## src/rtl/video_timing_pkg.sv

```systemverilog
// XVGA (1024x768 @ 60 Hz, 65 MHz pixel clock) raster constants, shared by the
// timing generator and the pixel generators that consume hcount/vcount.
package video_timing_pkg;
    localparam int HCOUNT_W = 11;
    localparam int VCOUNT_W = 10;

    localparam int XVGA_H_ACTIVE = 1024;
    localparam int XVGA_H_FP     = 24;
    localparam int XVGA_H_SYNC   = 136;
    localparam int XVGA_H_BP     = 160;
    localparam int XVGA_H_TOTAL  = XVGA_H_ACTIVE + XVGA_H_FP + XVGA_H_SYNC + XVGA_H_BP;

    localparam int XVGA_V_ACTIVE = 768;
    localparam int XVGA_V_FP     = 3;
    localparam int XVGA_V_SYNC   = 6;
    localparam int XVGA_V_BP     = 29;
    localparam int XVGA_V_TOTAL  = XVGA_V_ACTIVE + XVGA_V_FP + XVGA_V_SYNC + XVGA_V_BP;
endpackage

```

## src/rtl/raster_axis.sv

```systemverilog
// One raster axis: wrap counter with increment enable, wrap flag and a sync
// output registered from the next count so it lines up with the counter.
module raster_axis #(
    parameter int   W      = 11,
    parameter int   ACTIVE = 1024,
    parameter int   FP     = 24,
    parameter int   SYNC   = 136,
    parameter int   BP     = 160,
    parameter logic POL    = 1'b0
) (
    input  logic         clk,
    input  logic         reset,
    input  logic         en,
    output logic [W-1:0] count,
    output logic [W-1:0] count_nxt,
    output logic         wrap,
    output logic         sync
);
    localparam int TOTAL = ACTIVE + FP + SYNC + BP;
    localparam logic [W-1:0] LAST    = W'(TOTAL - 1);
    localparam logic [W-1:0] SYNC_LO = W'(ACTIVE + FP);
    localparam logic [W-1:0] SYNC_HI = W'(ACTIVE + FP + SYNC);

    assign wrap = en && (count == LAST);

    always_comb begin
        count_nxt = count;
        if (en)
            count_nxt = (count == LAST) ? '0 : count + W'(1);
    end

    always_ff @(posedge clk) begin
        if (reset) begin
            count <= '0;
            sync  <= ~POL;
        end else begin
            count <= count_nxt;
            sync  <= (count_nxt >= SYNC_LO && count_nxt < SYNC_HI) ? POL : ~POL;
        end
    end
endmodule

```

## src/rtl/xvga_timing.sv

```systemverilog
// Raster timing generator: pixel coordinates, syncs, blank and line/frame
// strobes, all registered and describing the same pixel in every cycle.
module xvga_timing
    import video_timing_pkg::*;
#(
    parameter int   H_ACTIVE  = XVGA_H_ACTIVE,
    parameter int   H_FP      = XVGA_H_FP,
    parameter int   H_SYNC    = XVGA_H_SYNC,
    parameter int   H_BP      = XVGA_H_BP,
    parameter int   V_ACTIVE  = XVGA_V_ACTIVE,
    parameter int   V_FP      = XVGA_V_FP,
    parameter int   V_SYNC    = XVGA_V_SYNC,
    parameter int   V_BP      = XVGA_V_BP,
    parameter logic HSYNC_POL = 1'b0,
    parameter logic VSYNC_POL = 1'b0
) (
    input  logic                vclock,
    input  logic                reset,
    input  logic                pixel_en,
    output logic [HCOUNT_W-1:0] hcount,
    output logic [VCOUNT_W-1:0] vcount,
    output logic                hsync,
    output logic                vsync,
    output logic                blank,
    output logic                frame_start,
    output logic                line_start
);
    if (H_ACTIVE + H_FP + H_SYNC + H_BP > (1 << HCOUNT_W) ||
        V_ACTIVE + V_FP + V_SYNC + V_BP > (1 << VCOUNT_W) ||
        H_FP < 1 || H_SYNC < 1 || H_BP < 1 ||
        V_FP < 1 || V_SYNC < 1 || V_BP < 1) begin : g_bad_params
        $error("xvga_timing: raster parameters out of range");
    end

    logic [HCOUNT_W-1:0] h_nxt;
    logic [VCOUNT_W-1:0] v_nxt;
    logic                h_wrap;
    logic                v_wrap;

    raster_axis #(
        .W(HCOUNT_W), .ACTIVE(H_ACTIVE), .FP(H_FP), .SYNC(H_SYNC), .BP(H_BP), .POL(HSYNC_POL)
    ) u_h (
        .clk(vclock), .reset(reset), .en(pixel_en),
        .count(hcount), .count_nxt(h_nxt), .wrap(h_wrap), .sync(hsync)
    );

    // The vertical axis only steps on the horizontal wrap, so vsync moves with vcount at hcount=0.
    raster_axis #(
        .W(VCOUNT_W), .ACTIVE(V_ACTIVE), .FP(V_FP), .SYNC(V_SYNC), .BP(V_BP), .POL(VSYNC_POL)
    ) u_v (
        .clk(vclock), .reset(reset), .en(h_wrap),
        .count(vcount), .count_nxt(v_nxt), .wrap(v_wrap), .sync(vsync)
    );

    // Strobes come from the wrap itself, so the (0,0) held through reset never fires them.
    always_ff @(posedge vclock) begin
        if (reset) begin
            blank       <= 1'b0;
            line_start  <= 1'b0;
            frame_start <= 1'b0;
        end else begin
            blank       <= (h_nxt >= HCOUNT_W'(H_ACTIVE)) || (v_nxt >= VCOUNT_W'(V_ACTIVE));
            line_start  <= h_wrap;
            frame_start <= h_wrap && v_wrap;
        end
    end
endmodule

```

## config.mk

```make
export PLATFORM = asap7
export DESIGN_NAME = xvga_timing
export DESIGN_NICKNAME = d
export VERILOG_FILES = /design/src/rtl/video_timing_pkg.sv /design/src/rtl/raster_axis.sv /design/src/rtl/xvga_timing.sv
export SDC_FILE = /design/constraint.sdc
export NUM_CORES = 1
export LEC_CHECK = 0
export BUFFER_PORTS_ARGS = -buffer_cell BUFx2_ASAP7_75t_R
export CAP_MARGIN = 20
export CORE_UTILIZATION = 60
export CORNER = BC
export CTS_CLUSTER_DIAMETER = 30
export DETAILED_ROUTE_END_ITERATION = 8
export PLACE_DENSITY_LB_ADDON = 0.15
export SETUP_SLACK_MARGIN = 15.0
export SYNTH_ARGS = -nofsm -noshare
export SYNTH_HDL_FRONTEND = slang
export SYNTH_SLANG_ARGS = --single-unit
export TNS_END_PERCENT = 10
```

## constraint.sdc

```tcl
# times in ps, capacitances in fF
create_clock -name vclock -period 430 [get_ports vclock]
set_clock_uncertainty 20 [all_clocks]
set_input_delay 86 -clock vclock [delete_from_list [all_inputs] [get_ports vclock]]
set_output_delay 86 -clock vclock [all_outputs]
set_load 2 [all_outputs]
```

## Word level (Yosys, flattened, before mapping)

Index checks and enable logic that the tools add are counted.

| word-level totals | value |
|---|---|
| register bits | 26 |
| input bits | 3 |
| output and inout bits | 26 |
| word-level logic and storage cells | 29 |

| cells by class | value |
|---|---|
| add/sub/neg operators | 2 |
| order comparisons | 6 |
| eq/ne operators | 2 |
| muxes and demuxes | 6 |
| reduce and logical (&&, ||, !) cells | 6 |

Operator list:

| kind | count |
|---|---|
| greater-or-equal comparator 11 bit (second input constant) | 2 |
| 2-to-1 mux 11 bit | 2 |
| greater-or-equal comparator 10 bit (second input constant) | 2 |
| 2-to-1 mux 10 bit | 2 |
| adder 11 x 1 -> 11 bit (second input constant) | 1 |
| == test 11 bit (second input constant) | 1 |
| < comparator 11 bit (second input constant) | 1 |
| adder 10 x 1 -> 10 bit (second input constant) | 1 |
| == test 10 bit (second input constant) | 1 |
| < comparator 10 bit (second input constant) | 1 |
| logical AND 1 bit | 5 |
| 2-to-1 mux 1 bit | 2 |
| logical OR 1 bit | 1 |

## Logic depth before layout (Yosys ltp)

Gate-level depths: netlist of run 1.

| logic depth | value |
|---|---|
| depth in word-level cells | 6 |
| depth in mapped cells | 7 |

## Modules after synthesis

A second synthesis of run 1 with hierarchy kept.

| second synthesis, totals | value |
|---|---|
| cells, all modules | 199 |
| area total of the unflattened synthesis | 24.130 um^2 |

Modules (own cells, without submodules):

| module | instances | cells each | area each (um^2) | sequential area each (um^2) |
|---|---|---|---|---|
| raster_axis (u_h) | 1 | 96 | 12.028 | 3.499 |
| raster_axis (u_v) | 1 | 92 | 10.673 | 3.208 |
| xvga_timing | 1 | 11 | 1.429 | 0.875 |

## Least setup slack after synthesis of run 1

OpenSTA, ideal clock, no wires.

| timing path | value |
|---|---|
| path kind | input -> register |
| start point | input port pixel_en |
| end point | register u_v.sync |
| data arrival time | 248.3 ps |
| slack | 152.9 ps |
| stages | 6 |
| buffers on the path | 0 |
| path through | INVx1 OR5x1 OR4x2 XNOR2x1 OR5x1 OR3x2 |

| between the ends | value |
|---|---|
| cells in the longest elaborated chain, start to end | 5 |

RTL lines:

| element | line | RTL |
|---|---|---|
| from (decl) | xvga_timing.sv:19 | `input logic pixel_en,` |
| logical AND 1 bit (*) | raster_axis.sv:24 | `assign wrap = en && (count == LAST);` |
| 2-to-1 mux 10 bit (*) | raster_axis.sv:28 | `if (en)` |
| greater-or-equal comparator 10 bit or < comparator 10 bit (tied branches) | raster_axis.sv:38 | `sync <= (count_nxt >= SYNC_LO && count_nxt < SYNC_HI) ? POL : ~POL;` |
| logical AND 1 bit (*) | raster_axis.sv:38 |  |
| 2-to-1 mux 1 bit (*) | raster_axis.sv:38 |  |
| to (signal assigned) | raster_axis.sv:35 | `sync <= ~POL;` |
| to (signal assigned) | raster_axis.sv:38 |  |
| to (decl) | raster_axis.sv:17 | `output logic sync` |

Every way passes the cells marked *; elsewhere a longest branch is shown, timed or not.
A chain may end at the register's enable or synchronous reset.

## Worst setup path in the final report of run 1

| timing path | value |
|---|---|
| start point | register u_h.count[4] |
| end point | register u_v.sync |

| between the ends | value |
|---|---|
| cells in the longest elaborated chain, start to end | 6 |

RTL lines:

| element | line | RTL |
|---|---|---|
| from (decl) | raster_axis.sv:14 | `output logic [W-1:0] count,` |
| from (signal assigned) | raster_axis.sv:37 | `count <= count_nxt;` |
| == test 11 bit (*) | raster_axis.sv:24 |  |
| logical AND 1 bit (*) | raster_axis.sv:24 |  |
| 2-to-1 mux 10 bit (*) | raster_axis.sv:28 |  |
| greater-or-equal comparator 10 bit or < comparator 10 bit (tied branches) | raster_axis.sv:38 |  |
| logical AND 1 bit (*) | raster_axis.sv:38 |  |
| 2-to-1 mux 1 bit (*) | raster_axis.sv:38 |  |

Marks and branches as above.

==> impl_metrics.env, run 1 <==
export IMPL_post_cts_resized=0
export IMPL_ys_ff_latch=26
export IMPL_p_total_uw=135
export IMPL_post_synth_top_count_cell="INVx1"
export IMPL_cts_buffers=3
export IMPL_ys_flop_type="DFFHQNx1"
export IMPL_power_density_nw_per_um2=5790
export IMPL_pwr_share_seq_pct=68.9
export IMPL_synth_area_per_cell_um2=0.127
export IMPL_n_antenna_cell=0
export IMPL_initial_core_util_pct=61.9
export IMPL_hpwl_um=282
export IMPL_slew_headroom_pct=77.4
export IMPL_power_frac_comb_pct=4.7
export IMPL_finalSetupTns_ps=0
export IMPL_rows=21
export IMPL_syn_inst=160
export IMPL_wl_um=352
export IMPL_grt_ovfl_total=0
export IMPL_synth_common_cells="INVx1, DFFHQNx1, AND3x1, AND2x2"
export IMPL_syn_nets=163
export IMPL_avgViaCountPerCell=6.50
export IMPL_place_port_buffers=28
export IMPL_boundaryPins=29
export IMPL_clockPowerShare_pct=26.4
export IMPL_worst_pin_slew_ps=72.2
export IMPL_cts_path_max_buffers=2
export IMPL_synth_top_area_share_pct=37.4
export IMPL_drv_slew=0
export IMPL_die_w_um=7.82
export IMPL_synth_largest_area_cell="DFFHQNx1"
export IMPL_nNetsFinal=191
export IMPL_grt_max_degree=15
export IMPL_power_switching_uw=31.1
export IMPL_cts_tree="done"
export IMPL_rsz0062_at_grt="false"
export IMPL_power_leakage_nw=14.9
export IMPL_fp_dieH_um=7.82
export IMPL_place_inst=225
export IMPL_grt_use_total_pct=7.80
export IMPL_synth_area_um2=20.3
export IMPL_setup_viol=0
export IMPL_swShare_pct=23.0
export IMPL_postCtsSetupRepairBufs=0
export IMPL_fmax_mhz=3760
export IMPL_ys_types=32
export IMPL_drv_cap=0
export IMPL_grt_pass1_wl_um=612
export IMPL_dieArea_um2=61.1
export IMPL_yosys_warnings=1
export IMPL_drt_initial_drc_count=35
export IMPL_synth_area_top_cells="DFFHQNx1, INVx1, XNOR2x2"
export IMPL_cp_max_fo=7
export IMPL_cts_root_buf="BUFx2"
export IMPL_grt_pass1_vias=1455
export IMPL_ir_worst_vdd_uv=4240
export IMPL_final_core_util_pct=71.2
export IMPL_clock_latency_ps=37
export IMPL_place_gp_congestion=0.489
export IMPL_yosysSeqAreaShare_pct=37.4
export IMPL_instances_no_fill=228
export IMPL_h_tree_depth=1
export IMPL_fillCellCount=198
export IMPL_cp_arrival_ps=283
export IMPL_critPathKind="register to register"
export IMPL_core_area_um2=32.8
export IMPL_design_area_um2=23.3
export IMPL_routedWlPerCell_um=1.54
export IMPL_min_path_type="register to register"
export IMPL_endpoint_kind="register"
export IMPL_drtAntennaViolNets=0
export IMPL_area_growth_pct=14.9
export IMPL_clkTransAtPathRegs_ps=31
export IMPL_hold_buffers=0
export IMPL_cts_sinks=26
export IMPL_required_ps=447
export IMPL_p_int_uw=104
export IMPL_status="completed"
export IMPL_drc=0
export IMPL_layout_drive_gt1_share_pct=37.1
export IMPL_hold_viol=0
export IMPL_post_route_min_period_ps=266
export IMPL_dpl_instance_area_um2=23.1
export IMPL_vias=1481
export IMPL_startpoint_type="register"
export IMPL_post_route_period_util_pct=61.8
export IMPL_synthArstFlopShare_pct=0
export IMPL_first_pass_iters=2
[cells in the final DEF, fill, tap and decap left out, types with 4 or more instances in the layout]
| master | instances |
|---|---|
| NOR2x1 | 7 |
| XNOR2x2 | 7 |
| DFFHQNx1 | 26 |
| AND3x1 | 12 |
| OR3x1 | 6 |
| OR4x1 | 5 |
| AO21x1 | 6 |
| BUFx2 | 31 |
| AND2x2 | 11 |
| INVx1 | 29 |
| OR5x1 | 6 |
| NAND2x1 | 4 |
| OA21x2 | 5 |
[cell type report]
type,count,area (um2),area share (%)
Clock buffer,3,0.219,0.938
Inverter,30,1.33,5.69
Multi-Input combinational cell,99,10.9,46.9
Sequential cell,26,7.58,32.5
Tap cell,42,1.22,5.25
Timing Repair Buffer,28,2.04,8.75
[critical path, stage by stage (launching register included)]
cell and delay (ps):
DFFHQNx1 59, OR3x1 26, OR5x1 43, OR4x2 42, XNOR2x1 19, OR5x1 31, OR3x2 24
[path summary, 6_finish.rpt]
| check | from | to | slack, ps | cells after the start |
|---|---|---|---|---|
| worst max register to register | u_h.count[4]$_SDFF_PP0_ | u_v.sync$_SDFF_PP1_ | 164 | 6 |
| worst max-delay path | u_h.count[4]$_SDFF_PP0_ | u_v.sync$_SDFF_PP1_ | 164 | 6 |
| worst min-delay path | u_v.count[9]$_SDFF_PP0_ | blank$_SDFF_PP0_ | 28 | 2 |
| worst min register to register | u_v.count[9]$_SDFF_PP0_ | blank$_SDFF_PP0_ | 28 | 2 |
[flip-flops by register name, indices dropped and copies added (netlist names)]
name / count
u_h.count: 11
u_v.count: 10
blank: 1
frame_start: 1
line_start: 1
u_h.sync: 1
u_v.sync: 1
[metrics by stage]
stage	hold WS [ps]	setup slack (ps)
floorplan	23.0	153
detailed placement	27.2	125
global route	30.7	158
finish	28.3	164
global placement	27.3	128
CTS	28.1	165
[metal layers]
layer | vias up | track usage [%] | wire [um]
M7 | - | 0 | 0
M6 | 0 | 0 | 0
M5 | 0 | 2.95 | 14
M4 | 20 | 2.71 | 35
M3 | 83 | 16.5 | 173
M2 | 784 | 16.0 | 128
M1 | 594 | - | -
[cells by family (layout without fill, tap and decap cells)]
logic type,Yosys count,count (layout),share of synthesized area (%)
and+or+nand+nor,70,70,34.3
buffers and inverters,35,61,8.76
DFF,26,26,37.4
AOI/OAI and AO/OA,20,20,12.4
xor gates and xnor gates,9,9,7.26
[power groups by stage]
| stage | Sequential, mW | Combinational, mW | Clock (mW) |
|---|---|---|---|
| 2_1_floorplan | 0.0957 | 0.00615 | 0 |
| 3_3_place_gp | 0.0966 | 0.00632 | 0 |
| 3_5_place_dp | 0.0966 | 0.00641 | 0 |
| 4_1_cts | 0.0930 | 0.00643 | 0.0365 |
| 5_1_grt | 0.0932 | 0.00674 | 0.0383 |
| 6_report | 0.0931 | 0.00638 | 0.0357 |
Power figures use the tool's default switching activity.
==> inputs of run 2 (changes only) <==
Settings changed: CORE_UTILIZATION 60 to 55.
Clock period 430 ps to 250 ps, I/O delays scaled along.
==> impl_metrics.env, run 2 (same netlist as run 1, synthesis figures left out) <==
export IMPL_status="completed"
export IMPL_cp_max_fo=6
export IMPL_worstSetupEndpoint="u_v.count[7]$_SDFF_PP0_"
export IMPL_dpl_instance_area_um2=24.8
export IMPL_grt_pass1_vias=1533
export IMPL_rows=22
export IMPL_largest_register_ffs=11
export IMPL_endpoint_kind="register"
export IMPL_drc=0
export IMPL_hold_viol=0
export IMPL_boundaryPins=29
export IMPL_layout_drive_gt1_share_pct=44.9
export IMPL_finalSetupTns_ps=0
export IMPL_mostFrequentLayoutCell="BUFx2"
export IMPL_pre_cts_ws_ps=-5.10
export IMPL_final_cell_mix="BUFx2, INVx1, DFFHQNx1"
export IMPL_cts_path_max_buffers=2
export IMPL_required_ps=261
export IMPL_core_area_um2=35.9
export IMPL_cts_buffers=3
export IMPL_drv_cap=0
export IMPL_grt_use_total_pct=7.56
export IMPL_hpwl_um=309
export IMPL_die_w_um=8.07
export IMPL_hp_start="reset"
export IMPL_avgViaCountPerCell=6.18
export IMPL_top_register="u_h.count"
export IMPL_grt_ovfl_total=0
export IMPL_critPathLaunch="u_h.count[6]$_SDFF_PP0_"
export IMPL_clock_latency_ps=38
export IMPL_critPathKind="register to register"
export IMPL_final_core_util_pct=70.3
export IMPL_post_route_period_util_pct=94.7
export IMPL_top_regs="u_h.count x11, u_v.count x10"
export IMPL_rsz0062_at_grt="true"
export IMPL_post_route_min_period_ps=237
export IMPL_nNetsFinal=211
export IMPL_slew_headroom_pct=87.0
export IMPL_fp_dieH_um=8.07
export IMPL_setup_viol=0
export IMPL_min_path_type="input port to register"
export IMPL_dieArea_um2=65.2
export IMPL_initial_core_util_pct=56.5
export IMPL_first_pass_iters=2
export IMPL_wl_um=379
export IMPL_place_gp_congestion=0.490
export IMPL_worst_pin_slew_ps=41.6
export IMPL_worstReg2RegStart="u_h.count[6]$_SDFF_PP0_"
export IMPL_drv_slew=0
export IMPL_startpoint_type="register"
export IMPL_design_area_um2=25.3
export IMPL_timing_final_ws_setup_ps=13.3
export IMPL_ir_worst_vdd_uv=3450
export IMPL_r2r_end="u_v.count[7]$_SDFF_PP0_"
export IMPL_power_leakage_nw=17.9
export IMPL_power_density_nw_per_um2=9590
export IMPL_drt_initial_drc_count=5
export IMPL_area_growth_pct=24.4
export IMPL_grt_max_degree=15
export IMPL_vias=1552
export IMPL_n_antenna_cell=0
export IMPL_post_cts_resized=0
export IMPL_cts_sinks=26
export IMPL_place_port_buffers=28
export IMPL_grt_pass1_wl_um=642
export IMPL_fmax_mhz=4220
export IMPL_cp_arrival_ps=248
export IMPL_drtAntennaViolNets=0
export IMPL_reg2reg_slack_ps=13
export IMPL_cts_tree="done"
export IMPL_routedWlPerCell_um=1.51
export IMPL_h_tree_depth=1
export IMPL_cts_root_buf="BUFx2"
export IMPL_r2r_cells=6
export IMPL_clkTransAtPathRegs_ps=33
run 2: repair_timing:
action                                 CTS  global route
setup endpoints to repair                2             2
pin swaps                                1             2
setup buffers                            1             1
hold buffers                             0             0
endpoints found under the hold margin    0             0
run 2: where the power goes:
part | internal (mW) | switching (mW) | total, mW | leakage (nW)
registers | 0.157 | 0.00156 | 0.159 | 4.29
logic | 0.00659 | 0.00765 | 0.0143 | 13.5
clock network | 0.0216 | 0.0474 | 0.0689 | 0.174
run 2: how the worst min path moves through the flow:
stage	endpoint	slack (ps)	cells past startpoint
global placement	blank$_SDFF_PP0_	28	2
floorplan	blank$_SDFF_PP0_	23	2
CTS	u_v.count[7]$_SDFF_PP0_	8	2
detailed placement	blank$_SDFF_PP0_	27	2
global route	u_v.count[7]$_SDFF_PP0_	8	2
finish	u_v.count[7]$_SDFF_PP0_	7	2
run 2: worst max-delay path, cell delays in order (launching register included):
cell      delay, ps
DFFHQNx2         46
INVx1            11
OR5x2            47
OR4x2            42
OR3x4            36
XNOR2x2          20
NOR2x1            7
run 2: layer usage:
layer  up-vias  wire, um  global-route usage, %
M7           -         0                      0
M6           0         0                      0
M5           0        15                   2.58
M4          21        22                   2.20
M3          72       203                   17.1
M2         823       138                   14.6
M1         636         -                      -
run 2: cell type report:
class / instances / area, um2
Fill cell: 217 / 10.7
Multi-Input combinational cell: 99 / 10.9
Tap cell: 44 / 1.28
Clock buffer: 4 / 0.292
Inverter: 30 / 1.34
Timing Repair Buffer: 48 / 3.79
Sequential cell: 26 / 7.61
run 2: stage by stage:
step	hold slack, ps	cells	total power, mW
finish	7.47	251	0.242
global route	7.74	251	0.247
CTS	8.04	250	0.242
detailed placement	27.3	245	0.179
global placement	28.2	245	0.179
floorplan	23.4	160	0.175
==> inputs of run 3 (changes only) <==
Settings changed: PLACE_DENSITY set to 0.78, PLACE_DENSITY_LB_ADDON 0.15 to not set.
==> impl_metrics.env, run 3 (same netlist as run 1, synthesis figures left out) <==
export IMPL_cts_tree="done"
export IMPL_status="completed"
export IMPL_top_register="u_h.count"
export IMPL_hold_viol=0
export IMPL_regArea_um2=7.61
export IMPL_rows=22
export IMPL_place_gp_congestion=0.502
export IMPL_min_path_type="input port to register"
export IMPL_clkTransAtPathRegs_ps=32
export IMPL_place_inst=248
export IMPL_die_w_um=8.07
export IMPL_setup_viol=0
export IMPL_worst_pin_slew_ps=41.8
export IMPL_top_regs="u_h.count x11, u_v.count x10"
export IMPL_grt_ovfl_total=0
export IMPL_rsz0062_at_grt="true"
export IMPL_avgViaCountPerCell=6.27
export IMPL_boundaryPins=29
export IMPL_fillCellCount=189
export IMPL_nNetsFinal=218
export IMPL_cpMaxStageDelayCell="DFFHQNx1"
export IMPL_post_route_min_period_ps=236
export IMPL_first_pass_iters=4
export IMPL_grt_max_degree=15
export IMPL_required_ps=259
export IMPL_slew_headroom_pct=86.9
export IMPL_drc=0
export IMPL_cp_arrival_ps=245
export IMPL_cts_path_max_buffers=2
export IMPL_post_cts_resized=0
export IMPL_routedWlPerCell_um=1.60
export IMPL_crit_chain="OR3x1 -> OR5x1 -> BUFx3 -> OR3x4 -> OR2x2 -> XNOR2x2 -> AND2x2"
export IMPL_wl_m3_um=199
export IMPL_post_route_period_util_pct=94.4
export IMPL_dieArea_um2=65.2
export IMPL_m4_length_um=41
export IMPL_cts_root_buf="BUFx2"
export IMPL_startpoint_type="register"
export IMPL_grt_pass1_wl_um=662
export IMPL_clock_latency_ps=37
export IMPL_drv_cap=0
export IMPL_fp_dieH_um=8.07
export IMPL_vias=1618
export IMPL_layout_drive_gt1_share_pct=46.7
export IMPL_mostFrequentLayoutCell="BUFx2"
export IMPL_instances_no_fill=258
export IMPL_critical_path_max_stage_delay_ps=48
export IMPL_power_leakage_nw=19.0
export IMPL_endpoint_kind="register"
export IMPL_area_growth_pct=27.4
export IMPL_largest_register_ffs=11
export IMPL_ir_worst_vdd_uv=2680
export IMPL_core_area_um2=35.9
export IMPL_n_antenna_cell=0
export IMPL_wl_m2_um=160
export IMPL_grt_pass1_vias=1542
export IMPL_fmax_mhz=4240
export IMPL_cts_buffers=3
export IMPL_drtAntennaViolNets=0
export IMPL_critPathKind="register to register"
export IMPL_wl_um=414
export IMPL_hpwl_um=316
export IMPL_final_cell_mix="BUFx2, INVx1, BUFx3"
export IMPL_cp_max_fo=4
export IMPL_hold_buffers=0
export IMPL_drt_initial_drc_count=39
export IMPL_place_port_buffers=28
export IMPL_drv_slew=0
export IMPL_finalSetupTns_ps=0
export IMPL_multiInputGateArea_um2=10.9
export IMPL_grt_use_total_pct=7.80
export IMPL_power_density_nw_per_um2=9340
export IMPL_h_tree_depth=1
export IMPL_cts_sinks=26
export IMPL_initial_core_util_pct=56.5
-- run 3: final cells by class --
type / instances / share of cell area, %
Timing Repair Buffer: 55 / 17.0
Tap cell: 44 / 4.96
Clock buffer: 4 / 1.13
Multi-Input combinational cell: 99 / 42.3
Sequential cell: 26 / 29.4
Inverter: 30 / 5.19
-- run 3: where the power goes --
part	internal (mW)	switching (mW)
logic	0.00712	0.00807
registers	0.157	0.00141
clock network	0.0216	0.0461
-- run 3: final timing paths --
check,from,endpoint,slack (ps),depth (start not counted)
worst max-delay path,u_h.count[5]$_SDFF_PP0_,u_v.count[2]$_SDFF_PP0_,14,7
worst min-delay path,reset,u_v.count[7]$_SDFF_PP0_,8,2
worst max register to register,u_h.count[5]$_SDFF_PP0_,u_v.count[2]$_SDFF_PP0_,14,7
worst min register to register,u_v.count[9]$_SDFF_PP0_,blank$_SDFF_PP0_,29,2
-- run 3: what timing repair did --
action / in CTS / in global routing
endpoints found under the setup margin: 3 / 4
pin swaps: 6 / 0
setup buffers: 6 / 0
-- run 3: worst max-delay path: cells and delay by family, from the launching register on --
| family | cells | cell delay (ps) |
|---|---|---|
| buffers and inverters | 1 | 18 |
| xor gates and xnor gates | 1 | 20 |
| and+or+nand+nor | 5 | 121 |
| DFF | 1 | 48 |
-- run 3: metal layers --
layer,up-vias,track usage (%),share of wire [%]
M2,862,17.6,39
M3,92,15.2,48
M1,649,-,-
M4,15,2.77,9.9
M5,0,2.58,2.9
M6,0,0,0
M7,-,0,0
-- run 3: metrics by stage --
step	hold slack (ps)	utilization, %	cell area, um2	power [mW]	worst slack (ps)
after detailed placement	29.0	69.7	25.0	0.180	-0.793
after floorplan	23.4	-	20.3	0.175	2.72
after global routing	8.55	72.0	25.9	0.247	11.0
final	8.23	72.0	25.9	0.242	14.1
after CTS	8.83	72.0	25.9	0.243	15.6
after global placement	28.0	69.7	25.0	0.180	0.913
